File: src/rtl/imem_loader_pkg.sv
// Shared state encoding and word/byte constants for the boot-time instruction loader.
package imem_loader_pkg;

    typedef enum logic [1:0] {
        IDLE,
        LOAD,
        WRITE,
        RUN
    } state_t;

    localparam int BYTES_PER_WORD  = 4;
    localparam int WORD_ADDR_SHIFT = 2;

    // Requests larger than the memory are trimmed so the word index can never wrap.
    function automatic int unsigned clamp_words(input int unsigned req,
                                                input int unsigned depth);
        return (req > depth) ? depth : req;
    endfunction

endpackage

File: src/rtl/imem_loader_if.sv
// Host-side byte stream, memory write port and core control of the instruction loader.
interface imem_loader_if #(
    parameter int CNT_W = 8
);
    logic             Start;
    logic [CNT_W-1:0] WordTotal;
    logic             ByteValid;
    logic [7:0]       ByteData;
    logic             ByteReady;
    logic             MemWrite;
    logic [31:0]      MemAddr;
    logic [31:0]      MemWriteData;
    logic             CoreRst;
    logic             Busy;
    logic             Done;

    modport master (
        output Start, WordTotal, ByteValid, ByteData,
        input  ByteReady, MemWrite, MemAddr, MemWriteData, CoreRst, Busy, Done
    );

    modport slave (
        input  Start, WordTotal, ByteValid, ByteData,
        output ByteReady, MemWrite, MemAddr, MemWriteData, CoreRst, Busy, Done
    );
endinterface

File: src/rtl/imem_loader_byte_packer.sv
// Collects four accepted bytes MSB-first into one 32-bit instruction word.
module byte_packer
    import imem_loader_pkg::*;
(
    input  logic        Clk,
    input  logic        Rst,
    input  logic        clear,
    input  logic        accept,
    input  logic [7:0]  byte_in,
    output logic        last,
    output logic        full,
    output logic [31:0] word_next
);

    logic [1:0]  cnt_q, cnt_d;
    logic [31:0] word_q, word_d;
    logic        full_q, full_d;

    assign word_next = {word_q[23:0], byte_in};
    assign last      = accept && (cnt_q == 2'(BYTES_PER_WORD - 1));
    assign full      = full_q;

    // NOTE: every variable gets a default before the branches; a path that
    // leaves one unassigned would infer a latch.
    always_comb begin
        cnt_d  = cnt_q;
        word_d = word_q;
        full_d = full_q;
        if (clear) begin
            cnt_d  = '0;
            word_d = '0;
            full_d = 1'b0;
        end else if (accept) begin
            cnt_d  = cnt_q + 2'd1;
            word_d = word_next;
            full_d = full_q | last;
        end
    end

    // NOTE: state registers use non-blocking assignments so every flop samples
    // pre-edge values regardless of block evaluation order.
    always_ff @(posedge Clk or posedge Rst) begin
        if (Rst) begin
            cnt_q  <= '0;
            word_q <= '0;
            full_q <= 1'b0;
        end else begin
            cnt_q  <= cnt_d;
            word_q <= word_d;
            full_q <= full_d;
        end
    end

endmodule

File: src/rtl/imem_loader.sv
// Boot loader: packs a byte stream big-endian into words, writes them to instruction
// memory from address 0, and holds the core in reset until the last word has landed.
module imem_loader
    import imem_loader_pkg::*;
#(
    parameter int DEPTH_WORDS = 128,
    parameter int CNT_W       = 8
) (
    input  logic         Clk,
    input  logic         Rst,
    imem_loader_if.slave bus
);

    state_t           state_q, state_d;
    logic [CNT_W-1:0] total_q, total_d;
    logic [CNT_W-1:0] index_q, index_d;
    logic             byte_ready_q, byte_ready_d;
    logic             mem_write_q, mem_write_d;
    logic [31:0]      mem_addr_q, mem_addr_d;
    logic [31:0]      mem_wdata_q, mem_wdata_d;
    logic             core_rst_q, core_rst_d;
    logic             busy_q, busy_d;
    logic             done_q, done_d;

    logic             pk_clear;
    logic             pk_accept;
    logic             pk_last;
    logic             pk_full;
    logic [31:0]      pk_word_next;
    logic [CNT_W-1:0] start_total;

    assign pk_accept   = bus.ByteValid && byte_ready_q;
    assign start_total = CNT_W'(clamp_words(32'(bus.WordTotal), DEPTH_WORDS));

    byte_packer u_packer (
        .Clk       (Clk),
        .Rst       (Rst),
        .clear     (pk_clear),
        .accept    (pk_accept),
        .byte_in   (bus.ByteData),
        .last      (pk_last),
        .full      (pk_full),
        .word_next (pk_word_next)
    );

    always_comb begin
        state_d     = state_q;
        total_d     = total_q;
        index_d     = index_q;
        mem_addr_d  = mem_addr_q;
        mem_wdata_d = mem_wdata_q;
        // A completed word is flushed from the packer during its WRITE cycle.
        pk_clear    = pk_full;

        case (state_q)
            IDLE, RUN: begin
                if (bus.Start) begin
                    total_d  = start_total;
                    index_d  = '0;
                    pk_clear = 1'b1;
                    state_d  = (start_total == '0) ? RUN : LOAD;
                end
            end
            LOAD: begin
                if (pk_last) begin
                    state_d     = WRITE;
                    mem_addr_d  = 32'(index_q) << WORD_ADDR_SHIFT;
                    mem_wdata_d = pk_word_next;
                end
            end
            WRITE: begin
                index_d = index_q + 1'b1;
                state_d = (index_d == total_q) ? RUN : LOAD;
            end
            default: state_d = IDLE;
        endcase

        // Outputs are decoded from the next state so they line up with it once registered.
        byte_ready_d = (state_d == LOAD);
        mem_write_d  = (state_d == WRITE);
        busy_d       = (state_d == LOAD) || (state_d == WRITE);
        done_d       = (state_d == RUN);
        core_rst_d   = (state_d != RUN);
    end

    // CoreRst resets high so the core is held the instant Rst rises, before any clock.
    always_ff @(posedge Clk or posedge Rst) begin
        if (Rst) begin
            state_q      <= IDLE;
            total_q      <= '0;
            index_q      <= '0;
            byte_ready_q <= 1'b0;
            mem_write_q  <= 1'b0;
            mem_addr_q   <= '0;
            mem_wdata_q  <= '0;
            core_rst_q   <= 1'b1;
            busy_q       <= 1'b0;
            done_q       <= 1'b0;
        end else begin
            state_q      <= state_d;
            total_q      <= total_d;
            index_q      <= index_d;
            byte_ready_q <= byte_ready_d;
            mem_write_q  <= mem_write_d;
            mem_addr_q   <= mem_addr_d;
            mem_wdata_q  <= mem_wdata_d;
            core_rst_q   <= core_rst_d;
            busy_q       <= busy_d;
            done_q       <= done_d;
        end
    end

    assign bus.ByteReady    = byte_ready_q;
    assign bus.MemWrite     = mem_write_q;
    assign bus.MemAddr      = mem_addr_q;
    assign bus.MemWriteData = mem_wdata_q;
    assign bus.CoreRst      = core_rst_q;
    assign bus.Busy         = busy_q;
    assign bus.Done         = done_q;

endmodule

File: src/flat_wrapper.sv
// flat-port wrapper written by rule: the top's interface ports become plain ports
module imem_loader_flat import imem_loader_pkg::*;
#(
    parameter int DEPTH_WORDS = 128,
    parameter int CNT_W       = 8
)
  (Clk, Rst, bus_Start, bus_WordTotal, bus_ByteValid, bus_ByteData, bus_ByteReady, bus_MemWrite, bus_MemAddr, bus_MemWriteData, bus_CoreRst, bus_Busy, bus_Done);
  imem_loader_if #(.CNT_W(CNT_W)) bus_i ();
  input  logic Clk;
  input  logic Rst;
  input wire logic [$bits(bus_i.Start)-1:0] bus_Start;
  input wire logic [$bits(bus_i.WordTotal)-1:0] bus_WordTotal;
  input wire logic [$bits(bus_i.ByteValid)-1:0] bus_ByteValid;
  input wire logic [$bits(bus_i.ByteData)-1:0] bus_ByteData;
  output wire logic [$bits(bus_i.ByteReady)-1:0] bus_ByteReady;
  output wire logic [$bits(bus_i.MemWrite)-1:0] bus_MemWrite;
  output wire logic [$bits(bus_i.MemAddr)-1:0] bus_MemAddr;
  output wire logic [$bits(bus_i.MemWriteData)-1:0] bus_MemWriteData;
  output wire logic [$bits(bus_i.CoreRst)-1:0] bus_CoreRst;
  output wire logic [$bits(bus_i.Busy)-1:0] bus_Busy;
  output wire logic [$bits(bus_i.Done)-1:0] bus_Done;
  assign bus_i.Start = bus_Start;
  assign bus_i.WordTotal = bus_WordTotal;
  assign bus_i.ByteValid = bus_ByteValid;
  assign bus_i.ByteData = bus_ByteData;
  assign bus_ByteReady = bus_i.ByteReady;
  assign bus_MemWrite = bus_i.MemWrite;
  assign bus_MemAddr = bus_i.MemAddr;
  assign bus_MemWriteData = bus_i.MemWriteData;
  assign bus_CoreRst = bus_i.CoreRst;
  assign bus_Busy = bus_i.Busy;
  assign bus_Done = bus_i.Done;
  imem_loader #(.DEPTH_WORDS(DEPTH_WORDS), .CNT_W(CNT_W)) u_core (.Clk(Clk), .Rst(Rst), .bus(bus_i));
endmodule
File: config.mk
export PLATFORM = asap7
export DESIGN_NAME = imem_loader_flat
export DESIGN_NICKNAME = d
export VERILOG_FILES = /design/src/rtl/imem_loader_pkg.sv /design/src/rtl/imem_loader_if.sv /design/src/rtl/imem_loader_byte_packer.sv /design/src/rtl/imem_loader.sv /design/src/flat_wrapper.sv
export SDC_FILE = /design/constraint.sdc
export NUM_CORES = 1
export LEC_CHECK = 0
export BUFFER_PORTS_ARGS = -buffer_cell BUFx2_ASAP7_75t_R
export CAP_MARGIN = 20
export CORE_MARGIN = 3
export CORE_UTILIZATION = 40
export CORNER = WC
export DETAILED_ROUTE_END_ITERATION = 6
export SYNTH_ARGS = -nofsm -noshare
export SYNTH_HDL_FRONTEND = slang
export SYNTH_HIERARCHICAL = 1
export SYNTH_MINIMUM_KEEP_SIZE = 0
export SYNTH_SLANG_ARGS = --single-unit
File: constraint.sdc
# times in ps, capacitances in fF
create_clock -name Clk -period 555 [get_ports Clk]
set_clock_uncertainty 10 [all_clocks]
set_input_delay 138.75 -clock Clk [delete_from_list [all_inputs] [get_ports Clk]]
set_output_delay 138.75 -clock Clk [all_outputs]
set_load 5 [all_outputs]
---- Word-level counts from Yosys, hierarchy flattened ----
Index checks and enable logic that the tools add are counted.
Widths: inputs -> output; s select.
storage, ports and cells
  logic and storage cells ................. 54
  flip-flop bits (word level) ............. 90
operators by class
  reduce and logical (&&, ||, !) cells .... 11
  $lt $le $gt $ge ......................... 1
  equality and inequality tests ........... 10
  mux-type cells .......................... 16
  bitwise logic cells ..................... 1
  add/sub/neg operators ................... 2
operators by type and width
  kind                 number
  $mux 24              2
  $mux 8               2
  $pmux 8 s2           1
  $mux 2               6
  $eq 2x2->1 const B   5
  $add 8x1->8 const B  1
  $eq 8x8->1           1
  $gt 8x8->1 const B   1
  $logic_not 8->1      1
  $pmux 2 s3           1
  $reduce_and 2->1     3
  $eq 2x1->1 const B   2
  $mux 1               4
  $ne 2x2->1 const B   2
  $reduce_bool 2->1    2
  $add 2x1->2 const B  1
  $logic_and 1x1->1    2
  $logic_not 2->1      1
  $reduce_or 2->1      1
  $logic_or 1x1->1     1
  $or 1x1->1           1

---- Longest topological paths before layout ----
Gate-level depths: netlist of the first run.
  depth after elaboration ................. 8
  depth in mapped cells ................... 13
  mapped depth without buffers ............ 10

---- Hierarchy ----
The synthesis of the first run kept the hierarchy.
by module, submodules not included
  module       cells an instance  area each (um^2)  times used
  imem_loader  338                46.991            1
  byte_packer  150                21.010            1

---- Worst setup path before layout of the first run ----
OpenSTA, ideal clock, no wires.
  path type ............................... reg-to-reg
  from .................................... register u_core.byte_ready_q (netlist: u_core/bus.ByteReady)
  to ...................................... register u_core.state_q[1]
  stages on the path, launching flop included .. 14
  slack ................................... -41.2 ps
  data arrival time ....................... 548.0 ps
  buffers on the path ..................... 3
  required time ........................... 506.8 ps
  cell sequence ........................... DFFASRHQNx1 > INVx1 > AND2x2 > BUFx12f > INVx8 > BUFx12f > OR3x1 > INVx1 > INVx1 > OR3x1 > INVx1 > BUFx2 > AOI211x1 > OAI21x1
between the ends
  cells in the longest elaborated chain, start to end .. 4
ends and longest elaborated chain
  element                 line                           source
  from (decl)             imem_loader.sv:17              logic byte_ready_q, byte_ready_d;
  from (signal assigned)  imem_loader.sv:103             byte_ready_q <= byte_ready_d;
  $logic_and 1x1->1       imem_loader.sv:32              assign pk_accept = bus.ByteValid && byte_ready_q;
  via u_core.pk_accept    imem_loader.sv:26              logic pk_accept;
  $logic_and 1x1->1       imem_loader_byte_packer.sv:20  assign last = accept && (cnt_q == 2'(BYTES_PER_WORD - 1));
  via u_core.pk_last      imem_loader.sv:27              logic pk_last;
  $mux 2                  imem_loader.sv:65              if (pk_last) begin
  $pmux 2 s3              imem_loader.sv:55              case (state_q)
  via u_core.state_d[1]   imem_loader.sv:14              state_t state_q, state_d;
  to (signal assigned)    imem_loader.sv:100             state_q <= state_d;
  to (decl)               imem_loader.sv:14
The timed path passes the listed nets, and every way through them passes these cells.
A chain may end at the register's enable or synchronous reset.

---- Worst setup path after layout of the first run ----
  from .................................... register u_core.state_q[0]
  to ...................................... register u_core.u_packer.cnt_q[1]
between the ends
  cells in the longest elaborated chain, start to end .. 4
ends and longest elaborated chain
  element                                        line                           source
  $eq 2x2->1 or $logic_not 2->1 (tied branches)  imem_loader.sv:55
  $reduce_or 2->1 *                              imem_loader.sv:55
  $mux 1 *                                       imem_loader.sv:55
  via u_core.pk_clear                            imem_loader.sv:25              logic pk_clear;
  $mux 2 or $reduce_bool 2->1 (tied branches)    --
  to (signal assigned)                           imem_loader_byte_packer.sv:48  cnt_q <= cnt_d;
  to (decl)                                      imem_loader_byte_packer.sv:15  logic [1:0] cnt_q, cnt_d;
Mark *: on every way through the listed nets, which the timed path passes. The rest lies on a longest branch.

==> summary.txt, run 1 <==
Synthesis
  – Most common cell in the synthesized netlist: INVx1
  – Top cell type's share of synthesized area: 0.502
  – Async set or reset register ratio after synthesis: 1.00
  – Synthesized cell area: 68.0 um^2
  – Synth Flop Type: DFFASRHQNx1
  – Post-synth top area cell: DFFASRHQNx1
  – Synth top cells by count: 93 x INVx1, 90 x DFFASRHQNx1, 56 x BUFx2
  – Synth warn: 34
  – Synth unique cells: 34
  – FF+latch count, synth: 90
  – Cell count after synthesis: 488
  – Seq/Total Area, Yosys: 0.502
  – Top cells by area, synth: DFFASRHQNx1 50%, OA21x2 7.4%, BUFx2 6.0%
  – Average size of a mapped cell: 0.139 um^2

STA
  – Tcrit/Tclk final: 0.898
  – Rel. slew slack: 0.332
  – Final hold violation count: 0
  – Final Setup Violations: 0
  – RSZ-0062 raised after global routing: no
  – Setup ws final: 56.9 ps
  – Slew @ Worst Pin: 214 ps
  – Max Slew Vio Count: 0
  – Min cycle time layout: 498 ps
  – Fmax: 2010 MHz
  – Setup_tns: 0 ps

Worst setup path
  – Worst R2R Path Depth: 6
  – Max incr delay on CP: 133 ps
  – FF-to-FF End: u_core/u_packer/cnt_q[1]$_DFFE_PP0P_
  – Crit. End Element: flop
  – CP startpoint: u_core/state_q[0]$_DFF_PP0_
  – Critical R2R Launch: u_core/state_q[0]$_DFF_PP0_
  – Worst R2R Setup Slack: 57 ps
  – Critical path fanouts, max: 26
  – Worst-path cell chain: NOR2x1 > OA21x2 > OR2x2 > INVx1 > BUFx2 > AND3x2
  – WS Path Type: reg -> reg
  – Setup crit start kind: flop
  – Worst path required time: 613 ps
  – Slowest-stage cell, CP: DFFASRHQNx1
  – Worst EP arrival: 556 ps

Clocking
  – H-tree Lvls: 3
  – CTS tree: built
  – Clock transition at path regs: 39 ps
  – Hold buffers post-CTS: 0
  – Number of buffers created by CTS: 9
  – Setup bufs post-CTS: 0
  – Post-CTS sizing: 0
  – Clock sinks: 90
  – Clock Path Buffers: 2
  – Skew-Pair Late Insertion Delay: 95 ps
  – Clk root buf: BUFx4

Layout
  – Ant. Diodes: 0
  – Number of fill cells: 870
  – Area taken by multi-input logic gates: 22.7 um^2
  – Register area: 34.1 um^2
  – Share of cells above drive strength 1: 0.365
  – Nets: 629
  – Area Overhead vs Synth: 12.6%

Route
  – Drt drc: 0
  – Routed WL: 1320 um
  – Via count: 4084
  – WL M3: 662 um
  – Top sig layer: M5
  – DR WL/cell: 1.87 um
  – DR WL M4: 131 um
  – Initial DRC Count: 112
  – Pre-antenna DRT Iters: 4
  – DRT M2 WL: 453 um
  – Post-route ant nets: 0
  – Vias per cell: 5.77

GRT
  – First-pass GRT wire length: 2100 um
  – Gr usage total: 0.0453
  – Pin count of the biggest net entering global routing: 45
  – Total gr overflow: 0
  – Vias in the first global route: 3935

Pwr
  – Switching power: 0.000276 W
  – Peak supply drop: 1.83 mV
  – Sw frac: 0.385
  – P_leak: 692 nW
  – Sequential share of power: 0.386
  – Comb pwr share: 0.485
  – Pwr/cell area: 9380 nW/um^2
  – Clk pwr share: 0.129
  – Internal: 0.000441 W

Placed design
  – Port buffer count: 64
  – Routability Congestion: 0.532
  – Pre-CTS setup slack: 24.3 ps
  – HPWL after DPL: 1030 um

Min path
  – Hold crit path type: in -> reg
  – Hold path startpoint: bus_WordTotal[7]
  – Hold-critical path depth: 3
  – Worst hold endpoint: u_core/total_q[0]$_DFFE_PP0P_

Floorplan
  – Core footprint: 165 um^2
  – Row cnt: 47
  – Chip height: 19.0 um
  – Initial Utilization: 0.412
  – Die width: 19.0 um
  – Die ar.: 362 um^2
  – I/O pins: 89

Outcome
  – Run status: finished clean

Run
  – Number of max-cap violations: 0
stage by stage:
step / cells / total power, W / hold WS, ps / instance area (um^2) / util
2_1_floorplan: 599 / 0.000614 / 70.6 / 72.9 / -
3_3_place_gp: 692 / 0.000633 / 73.9 / 74.8 / 0.453
3_5_place_dp: 692 / 0.000635 / 78.5 / 74.8 / 0.453
4_1_cts: 708 / 0.000727 / 66.4 / 76.6 / 0.464
5_1_grt: 708 / 0.000750 / 62.0 / 76.6 / 0.464
6_report: 708 / 0.000718 / 70.6 / 76.6 / 0.464
layout make-up:
cell class                      instances  share of cell area
Timing Repair Buffer                   77              0.0769
Inverter                               94              0.0562
Tie cell                              114              0.0651
Clock buffer                           13              0.0206
Clock inverter                          3             0.00305
Tap cell                               94              0.0358
Multi-Input combinational cell        223               0.297
Sequential cell                        90               0.446
logic make-up (layout without fill, tap and decap cells):
| kind of cell | after synthesis | in the layout | synth area share |
|---|---|---|---|
| buf+inv | 172 | 187 | 0.162 |
| compound gates | 105 | 105 | 0.165 |
| simple gates | 105 | 105 | 0.138 |
| flops | 90 | 90 | 0.502 |
| xor+xnor | 12 | 12 | 0.0285 |
| other cells | 3 | 114 | 0.00193 |
| fa+ha+maj | 1 | 1 | 0.00193 |
flip-flops by register name (all words and copies together), names as in the netlist, 2 cells and up:
name                     count
u_core/state_q               2
u_core/u_packer/word_q      24
u_core/u_packer/cnt_q        2
u_core/index_q               8
u_core/total_q               8
u_core/bus.MemWriteData     32
u_core/bus.MemAddr           8
per-layer routing:
metal / GRT usage / vias up
M3: 0.0918 / 179
M7: 0 / -
M2: 0.0855 / 2250
M6: 0 / 0
M1: - / 1584
M5: 0.0203 / 0
M4: 0.0243 / 71
worst max-delay path, delay by kind of cell (launching register included):
kind | cells | cell delay (ps)
DFF | 1 | 133
AOI/OAI and AO/OA | 1 | 68
and+or+nand+nor | 3 | 176
buffers and inverters | 2 | 83
power by group through the flow:
| stage | Combinational (W) | Sequential [W] | Clock (W) |
|---|---|---|---|
| detailed placement | 0.000353 | 0.000283 | 0 |
| global placement | 0.000351 | 0.000282 | 0 |
| finish | 0.000348 | 0.000277 | 0.0000926 |
| global route | 0.000370 | 0.000281 | 0.0000993 |
| floorplan | 0.000338 | 0.000276 | 0 |
| CTS | 0.000354 | 0.000278 | 0.0000943 |
cells in the final DEF, fill, tap and decap left out, types with 2 or more instances in the layout:
cell,n
OA211x2,25
OR5x1,2
INVx2,2
BUFx4,9
XNOR2x2,7
OR3x1,9
BUFx6f,3
DFFASRHQNx1,90
BUFx10,2
NOR2x1,4
AOI21x1,3
OAI21x1,14
BUFx2,73
XOR2x2,4
INVx1,89
NAND2x1,38
OA21x2,49
AO21x1,12
TIEHIx1,90
AND3x1,9
TIELOx1,24
INVx3,4
OR2x2,34
AND2x2,4
worst max-delay path by stage:
stage	end	slack [ps]
finish	u_core/u_packer/cnt_q[1]$_DFFE_PP0P_	57
global route	u_core/u_packer/cnt_q[1]$_DFFE_PP0P_	35
CTS	u_core/u_packer/cnt_q[1]$_DFFE_PP0P_	53
detailed placement	u_core/bus.MemWriteData[21]$_DFFE_PP0P_	24
global placement	u_core/bus.MemWriteData[22]$_DFFE_PP0P_	25
floorplan	u_core/state_q[1]$_DFF_PP0_	0.4
(Power assumes the default switching activity.)
==> inputs of run 2 (changes only) <==
- PLACE_DENSITY_LB_ADDON: default -> 0.1
- clock period: 555 -> 490 ps (I/O delays scaled with it)
==> run 2 against run 1 <==
  * Clock power increased by 20%
  * Setup slack worse by 42 ps
  * Largest power group unchanged
  * Sequential cell count unchanged
  * Non-clock buffer count grew 8
  * Utilization up 0.49 points
  * Total power rose by 15%
  * Sequential share of layout area shrank 0.47 points
  * Critical path type unchanged
  * Global-route usage grew 0.14 points
  * Maximum frequency up 4.7%
==> summary.txt, run 2 (synthesized netlist as in run 1, its figures left out) <==
Clocking
  – H-tree Lvls: 3 (unchanged)
  – Clock Path Buffers: 2 (unchanged)
  – Clock sinks: 90 (unchanged)
  – Clock transition at path regs: 42 ps (+3 ps)
  – Post-CTS sizing: 0 (unchanged)
  – Hold buffers post-CTS: 0 (unchanged)
  – Clk root buf: BUFx4
  – Skew-Pair Late Insertion Delay: 95 ps (about the same)
  – Setup bufs post-CTS: 0 (unchanged)
  – Number of buffers created by CTS: 9 (unchanged)
  – CTS tree: built

Pwr
  – Clk pwr share: 0.134 (+0.005)
  – Peak supply drop: 2.26 mV (+24%)
  – Pwr/cell area: 10700 nW/um^2 (+14%)
  – Switching power: 0.000316 W (+14%)
  – Sequential share of power: 0.382 (-0.004)
  – Sw frac: 0.383 (-0.00160)
  – Internal: 0.000508 W (+15%)
  – Tot Pwr: 0.000824 W (+15%)
  – Comb pwr share: 0.484 (about the same)
  – P_leak: 709 nW (+2.5%)

Layout
  – Share of cells above drive strength 1: 0.373 (+0.00817)
  – Nets: 637 (+1.3%)
  – Non-Filler Instances: 716 (+1.1%)
  – Ant. Diodes: 0 (unchanged)
  – Number of fill cells: 891 (+2.4%)
  – Final core utilization: 0.469 (+0.00494)
  – Max FFs per register: 32 (unchanged)
  – Commonest non-fill, non-tap cells in the layout: 90 x DFFASRHQNx1, 90 x TIEHIx1, 89 x INVx1, 79 x BUFx2, 49 x OA21x2
  – Area Overhead vs Synth: 13.8%

STA
  – Tcrit/Tclk final: 0.971 (+0.0730)
  – Fmax: 2100 MHz (+4.7%)
  – Final Setup Violations: 0 (unchanged)
  – Max Slew Vio Count: 0 (unchanged)
  – Final hold violation count: 0 (unchanged)
  – Rel. slew slack: 0.335 (+0.00297)
  – Min cycle time layout: 476 ps (-22.6 ps)
  – Slew @ Worst Pin: 213 ps (-0.951 ps)
  – RSZ-0062 raised after global routing: no
  – Setup ws final: 14.5 ps (-42.4 ps)
  – Setup_tns: 0 ps (unchanged)

Worst setup path
  – Critical path fanouts, max: 5 (-81%)
  – Worst path required time: 568 ps (-45 ps)
  – Crit. End Element: flop
  – Setup crit start kind: flop
  – WS Path Type: reg -> reg
  – Worst EP arrival: 554 ps (-2 ps)

Floorplan
  – Chip height: 19.0 um (unchanged)
  – Die width: 19.0 um (unchanged)
  – Core footprint: 165 um^2 (unchanged)
  – Die ar.: 362 um^2 (unchanged)
  – Row cnt: 47 (unchanged)
  – I/O pins: 89 (unchanged)
  – Initial Utilization: 0.412 (unchanged)

Outcome
  – Run status: finished clean

GRT
  – First-pass GRT wire length: 2160 um (+2.8%)
  – Gr usage total: 0.0467 (+0.00140)
  – Vias in the first global route: 4031 (+2.4%)
  – Pin count of the biggest net entering global routing: 35 (-22%)
  – Total gr overflow: 0 (unchanged)

Placed design
  – Pre-CTS setup slack: -8.30 ps (-32.6 ps)
  – Routability Congestion: 0.522 (-1.8%)
  – HPWL after DPL: 1070 um (+4.2%)
  – Placed cells: 700 (+1.2%)
  – Port buffer count: 64 (unchanged)

Route
  – DR WL/cell: 1.93 um (+3.1%)
  – Pre-antenna DRT Iters: 4 (unchanged)
  – Initial DRC Count: 78 (-30%)
  – Vias per cell: 5.82 (+0.96%)
  – Post-route ant nets: 0 (unchanged)
  – Routed WL: 1380 um (+4.2%)
  – Drt drc: 0 (unchanged)
  – Via count: 4170 (+2.1%)

Min path
  – Hold crit path type: in -> async

Run
  – Number of max-cap violations: 0 (unchanged)
## run 2: critical path, cell delays in order, from the launching register on
cell and delay [ps]:
DFFASRHQNx1 123, BUFx2 56, XOR2x2 48, OR3x1 45, OA21x2 27, OR5x1 99, OA211x2 59
## run 2: power groups by stage
stage               logic, W  clock network, W  registers, W
floorplan           0.000385                 0      0.000313
global placement    0.000403                 0      0.000321
detailed placement  0.000404                 0      0.000321
CTS                 0.000406          0.000113      0.000316
global route        0.000424          0.000118      0.000320
finish              0.000399          0.000111      0.000315
## run 2: per-stage QoR
step                      hold WS, ps  instance area, um^2
after global placement           74.1                 75.4
after detailed placement         76.0                 75.4
after CTS                        49.6                 77.4
after floorplan                  70.6                 73.1
after global routing             48.8                 77.4
final                            50.9                 77.4
## run 2: final cells by class
cell class                      instances  area [um^2]  share of cell area
Clock buffer                           14         1.75              0.0226
Clock inverter                          2        0.190             0.00245
Inverter                               94         4.34              0.0562
Multi-Input combinational cell        223         22.8               0.294
Sequential cell                        90         34.1               0.441
Tap cell                               94         2.74              0.0354
Tie cell                              114         4.99              0.0644
Timing Repair Buffer                   85         6.47              0.0837
## run 2: metal layers
layer | share of wire | up-vias | wire length [um] | global-route usage
M4 | 0.10 | 67 | 138 | 0.0251
M3 | 0.50 | 180 | 685 | 0.0949
M6 | 0 | 0 | 0 | 0
M5 | 0.053 | 0 | 73 | 0.0196
M1 | - | 1601 | - | -
M7 | 0 | - | 0 | 0
M2 | 0.35 | 2322 | 482 | 0.0888
## run 2: worst paths after layout
| path | start | to | slack [ps] | cells after the start |
|---|---|---|---|---|
| min | Rst | u_core/bus.MemWriteData[2]$_DFFE_PP0P_ | 51 | 2 |
| min in group Clk | bus_WordTotal[7] | u_core/total_q[2]$_DFFE_PP0P_ | 55 | 3 |
| max reg2reg | u_core/index_q[1]$_DFFE_PP0P_ | u_core/bus.ByteReady$_DFF_PP0_ | 14 | 6 |
| min reg2reg | u_core/u_packer/full$_DFFE_PP0P_ | u_core/u_packer/full$_DFFE_PP0P_ | 75 | 1 |
| max in group asynchronous | Rst | u_core/total_q[7]$_DFFE_PP0P_ | 278 | 3 |
| max | u_core/index_q[1]$_DFFE_PP0P_ | u_core/bus.ByteReady$_DFF_PP0_ | 14 | 6 |
==> inputs of run 3 (changes only) <==
- CORE_ASPECT_RATIO: default -> 0.8
==> run 3 against run 2 <==
  * Wire length grew 0.73%
  * Utilization shrank 0.057 points
  * Cell area shrank 0.38%
  * Maximum frequency grew 3.4%
  * Via count shrank 0.43%
  * Register-to-register slack gained 16 ps
  * Non-clock buffer count grew 1
==> summary.txt, run 3 (synthesized netlist as in run 1, its figures left out) <==
Outcome
  – Run status: finished clean

Pwr
  – Switching power: 0.000318 W (+0.75%)
  – Sequential share of power: 0.384 (+0.002)
  – Clk pwr share: 0.125 (-0.009)
  – Pwr/cell area: 10600 nW/um^2 (-0.68%)
  – P_leak: 711 nW (+0.27%)
  – Comb pwr share: 0.491 (+0.007)
  – Internal: 0.000497 W (-2.2%)
  – Peak supply drop: 3.99 mV (+76%)
  – Sw frac: 0.390 (+0.00701)

STA
  – Max Slew Vio Count: 0 (unchanged)
  – Slew @ Worst Pin: 221 ps (+8.21 ps)
  – Rel. slew slack: 0.310 (-0.0257)
  – Tcrit/Tclk final: 0.939 (-0.0318)
  – Min cycle time layout: 460 ps (-15.6 ps)
  – Fmax: 2170 MHz (+3.4%)
  – RSZ-0062 raised after global routing: no
  – Final hold violation count: 0 (unchanged)
  – Final Setup Violations: 0 (unchanged)

Worst setup path
  – Worst path required time: 570 ps (+2 ps)
  – Worst EP arrival: 540 ps (-14 ps)
  – Worst R2R Path Depth: 5 (-1)
  – WS Path Type: reg -> reg
  – Max incr delay on CP: 116 ps (-7 ps)
  – Worst R2R Setup Slack: 30 ps (+16 ps)
  – Most used cell, CP: OR5x1
  – Crit. End Element: flop
  – Critical R2R Launch: u_core/index_q[3]$_DFFE_PP0P_
  – FF-to-FF End: u_core/bus.ByteReady$_DFF_PP0_
  – Slowest-stage cell, CP: DFFASRHQNx1
  – Critical path fanouts, max: 5 (unchanged)
  – Setup crit start kind: flop
  – Worst-path cell chain: OR5x1 > OR2x6 > XNOR2x1 > OR5x1 > OA211x2

Route
  – Vias per cell: 5.87 (+0.84%)
  – Initial DRC Count: 113 (+45%)
  – DR WL/cell: 1.96 um (+2.0%)
  – Post-route ant nets: 0 (unchanged)
  – Drt drc: 0 (unchanged)
  – Pre-antenna DRT Iters: 2 (-2)
  – Routed WL: 1390 um (+0.73%)
  – Via count: 4152 (-0.43%)

Min path
  – Hold crit path type: in -> async

Layout
  – Commonest non-fill, non-tap cells in the layout: 90 x DFFASRHQNx1, 90 x TIEHIx1, 89 x INVx1, 78 x BUFx2, 49 x OA21x2
  – Nets: 638 (+0.16%)
  – Number of fill cells: 906 (+1.7%)
  – Area Overhead vs Synth: 13.4%
  – Ant. Diodes: 0 (unchanged)
  – Max FFs per register: 32 (unchanged)
  – Final core utilization: 0.468 (-0.000568)
  – Share of cells above drive strength 1: 0.374 (+0.00101)
  – Non-Filler Instances: 707 (-1.3%)

Placed design
  – Placed cells: 691 (-1.3%)
  – Port buffer count: 64 (unchanged)
  – Routability Congestion: 0.526 (+0.67%)
  – HPWL after DPL: 1070 um (+0.51%)

Clocking
  – Clk root buf: BUFx4
  – Number of buffers created by CTS: 9 (unchanged)
  – CTS tree: built
  – Setup bufs post-CTS: 0 (unchanged)
  – Post-CTS sizing: 0 (unchanged)
  – H-tree Lvls: 3 (unchanged)
  – Clock transition at path regs: 45 ps (+3 ps)
  – Skew-Pair Late Insertion Delay: 97 ps (about the same)
  – Clock sinks: 90 (unchanged)
  – Clock Path Buffers: 2 (unchanged)
  – Hold buffers post-CTS: 0 (unchanged)

GRT
  – Pin count of the biggest net entering global routing: 34 (-2.9%)
  – Total gr overflow: 0 (unchanged)
  – Vias in the first global route: 4045 (+0.35%)
  – First-pass GRT wire length: 2130 um (-1.1%)
  – Gr usage total: 0.0465 (-0.000251)

Floorplan
  – Die width: 20.6 um (+8.1%)
  – Die ar.: 363 um^2 (+0.27%)
  – Row cnt: 42 (-11%)
  – Initial Utilization: 0.413 (+0.00106)
  – Chip height: 17.7 um (-7.2%)
  – I/O pins: 89 (unchanged)
  – Core footprint: 165 um^2 (-0.26%)

Run
  – Number of max-cap violations: 0 (unchanged)
[run 3: changes by cell type in the layout (fill, tap and decap cells not counted)]
cell	delta
BUFx6f	+2
BUFx10	-1
INVx3	+1
BUFx8	-1
INVx4	+2
BUFx2	-1
BUFx3	-1
[run 3: layout make-up]
class / instances / area [um^2] / area share
flip-flops and latches: 90 / 34.1 / 0.443
inverters: 94 / 4.34 / 0.0564
clock inverters: 5 / 0.437 / 0.00567
tie cells: 114 / 4.99 / 0.0647
multi-input cells: 223 / 22.8 / 0.295
well taps: 84 / 2.45 / 0.0318
clock buffers: 11 / 1.30 / 0.0168
repair buffers: 86 / 6.68 / 0.0866
[run 3: power by group through the flow]
stage | combinational (W) | clock [W] | sequential (W)
2_1_floorplan | 0.000385 | 0 | 0.000313
3_3_place_gp | 0.000405 | 0 | 0.000319
3_5_place_dp | 0.000406 | 0 | 0.000320
4_1_cts | 0.000408 | 0.000104 | 0.000314
5_1_grt | 0.000424 | 0.000110 | 0.000318
6_report | 0.000400 | 0.000102 | 0.000313
[run 3: per-layer routing]
metal | share of wire | up-vias | wire length [um] | track usage
M7 | 0 | - | 0 | 0
M6 | 0 | 0 | 0 | 0
M5 | 0.048 | 2 | 66 | 0.0136
M4 | 0.089 | 65 | 124 | 0.0267
M3 | 0.50 | 164 | 692 | 0.0971
M2 | 0.36 | 2319 | 504 | 0.0888
M1 | - | 1602 | - | -
[run 3: worst max path at each step]
stage	start	end	slack (ps)
2_1_floorplan	u_core/bus.ByteReady$_DFF_PP0_	u_core/state_q[1]$_DFF_PP0_	-40
3_3_place_gp	bus_ByteValid	u_core/bus.MemWriteData[25]$_DFFE_PP0P_	4
3_5_place_dp	bus_ByteValid	u_core/bus.MemWriteData[16]$_DFFE_PP0P_	3
4_1_cts	u_core/index_q[3]$_DFFE_PP0P_	u_core/bus.ByteReady$_DFF_PP0_	29
5_1_grt	u_core/index_q[3]$_DFFE_PP0P_	u_core/bus.ByteReady$_DFF_PP0_	19
6_report	u_core/index_q[3]$_DFFE_PP0P_	u_core/bus.ByteReady$_DFF_PP0_	30
[run 3: critical path, delay by kind of cell, from the launching register on]
kind,cells,cell delay [ps]
AO/OA/AOI/OAI,1,59
flip-flops,1,116
XOR/XNOR,1,32
AND/OR/NAND/NOR,3,235
[run 3: per-stage QoR]
step                      total power, W  setup TNS (ps)  hold WS (ps)  setup slack, ps  instance area [um^2]
after floorplan                 0.000697           -1570          70.6            -40.0                  73.1
after global placement          0.000724               0          73.8             3.96                  75.3
after global routing            0.000852               0          32.1             19.0                  77.1
final                           0.000816               0          35.7             30.0                  77.1
after detailed placement        0.000726               0          75.7             3.40                  75.3
after CTS                       0.000826               0          37.1             29.1                  77.1
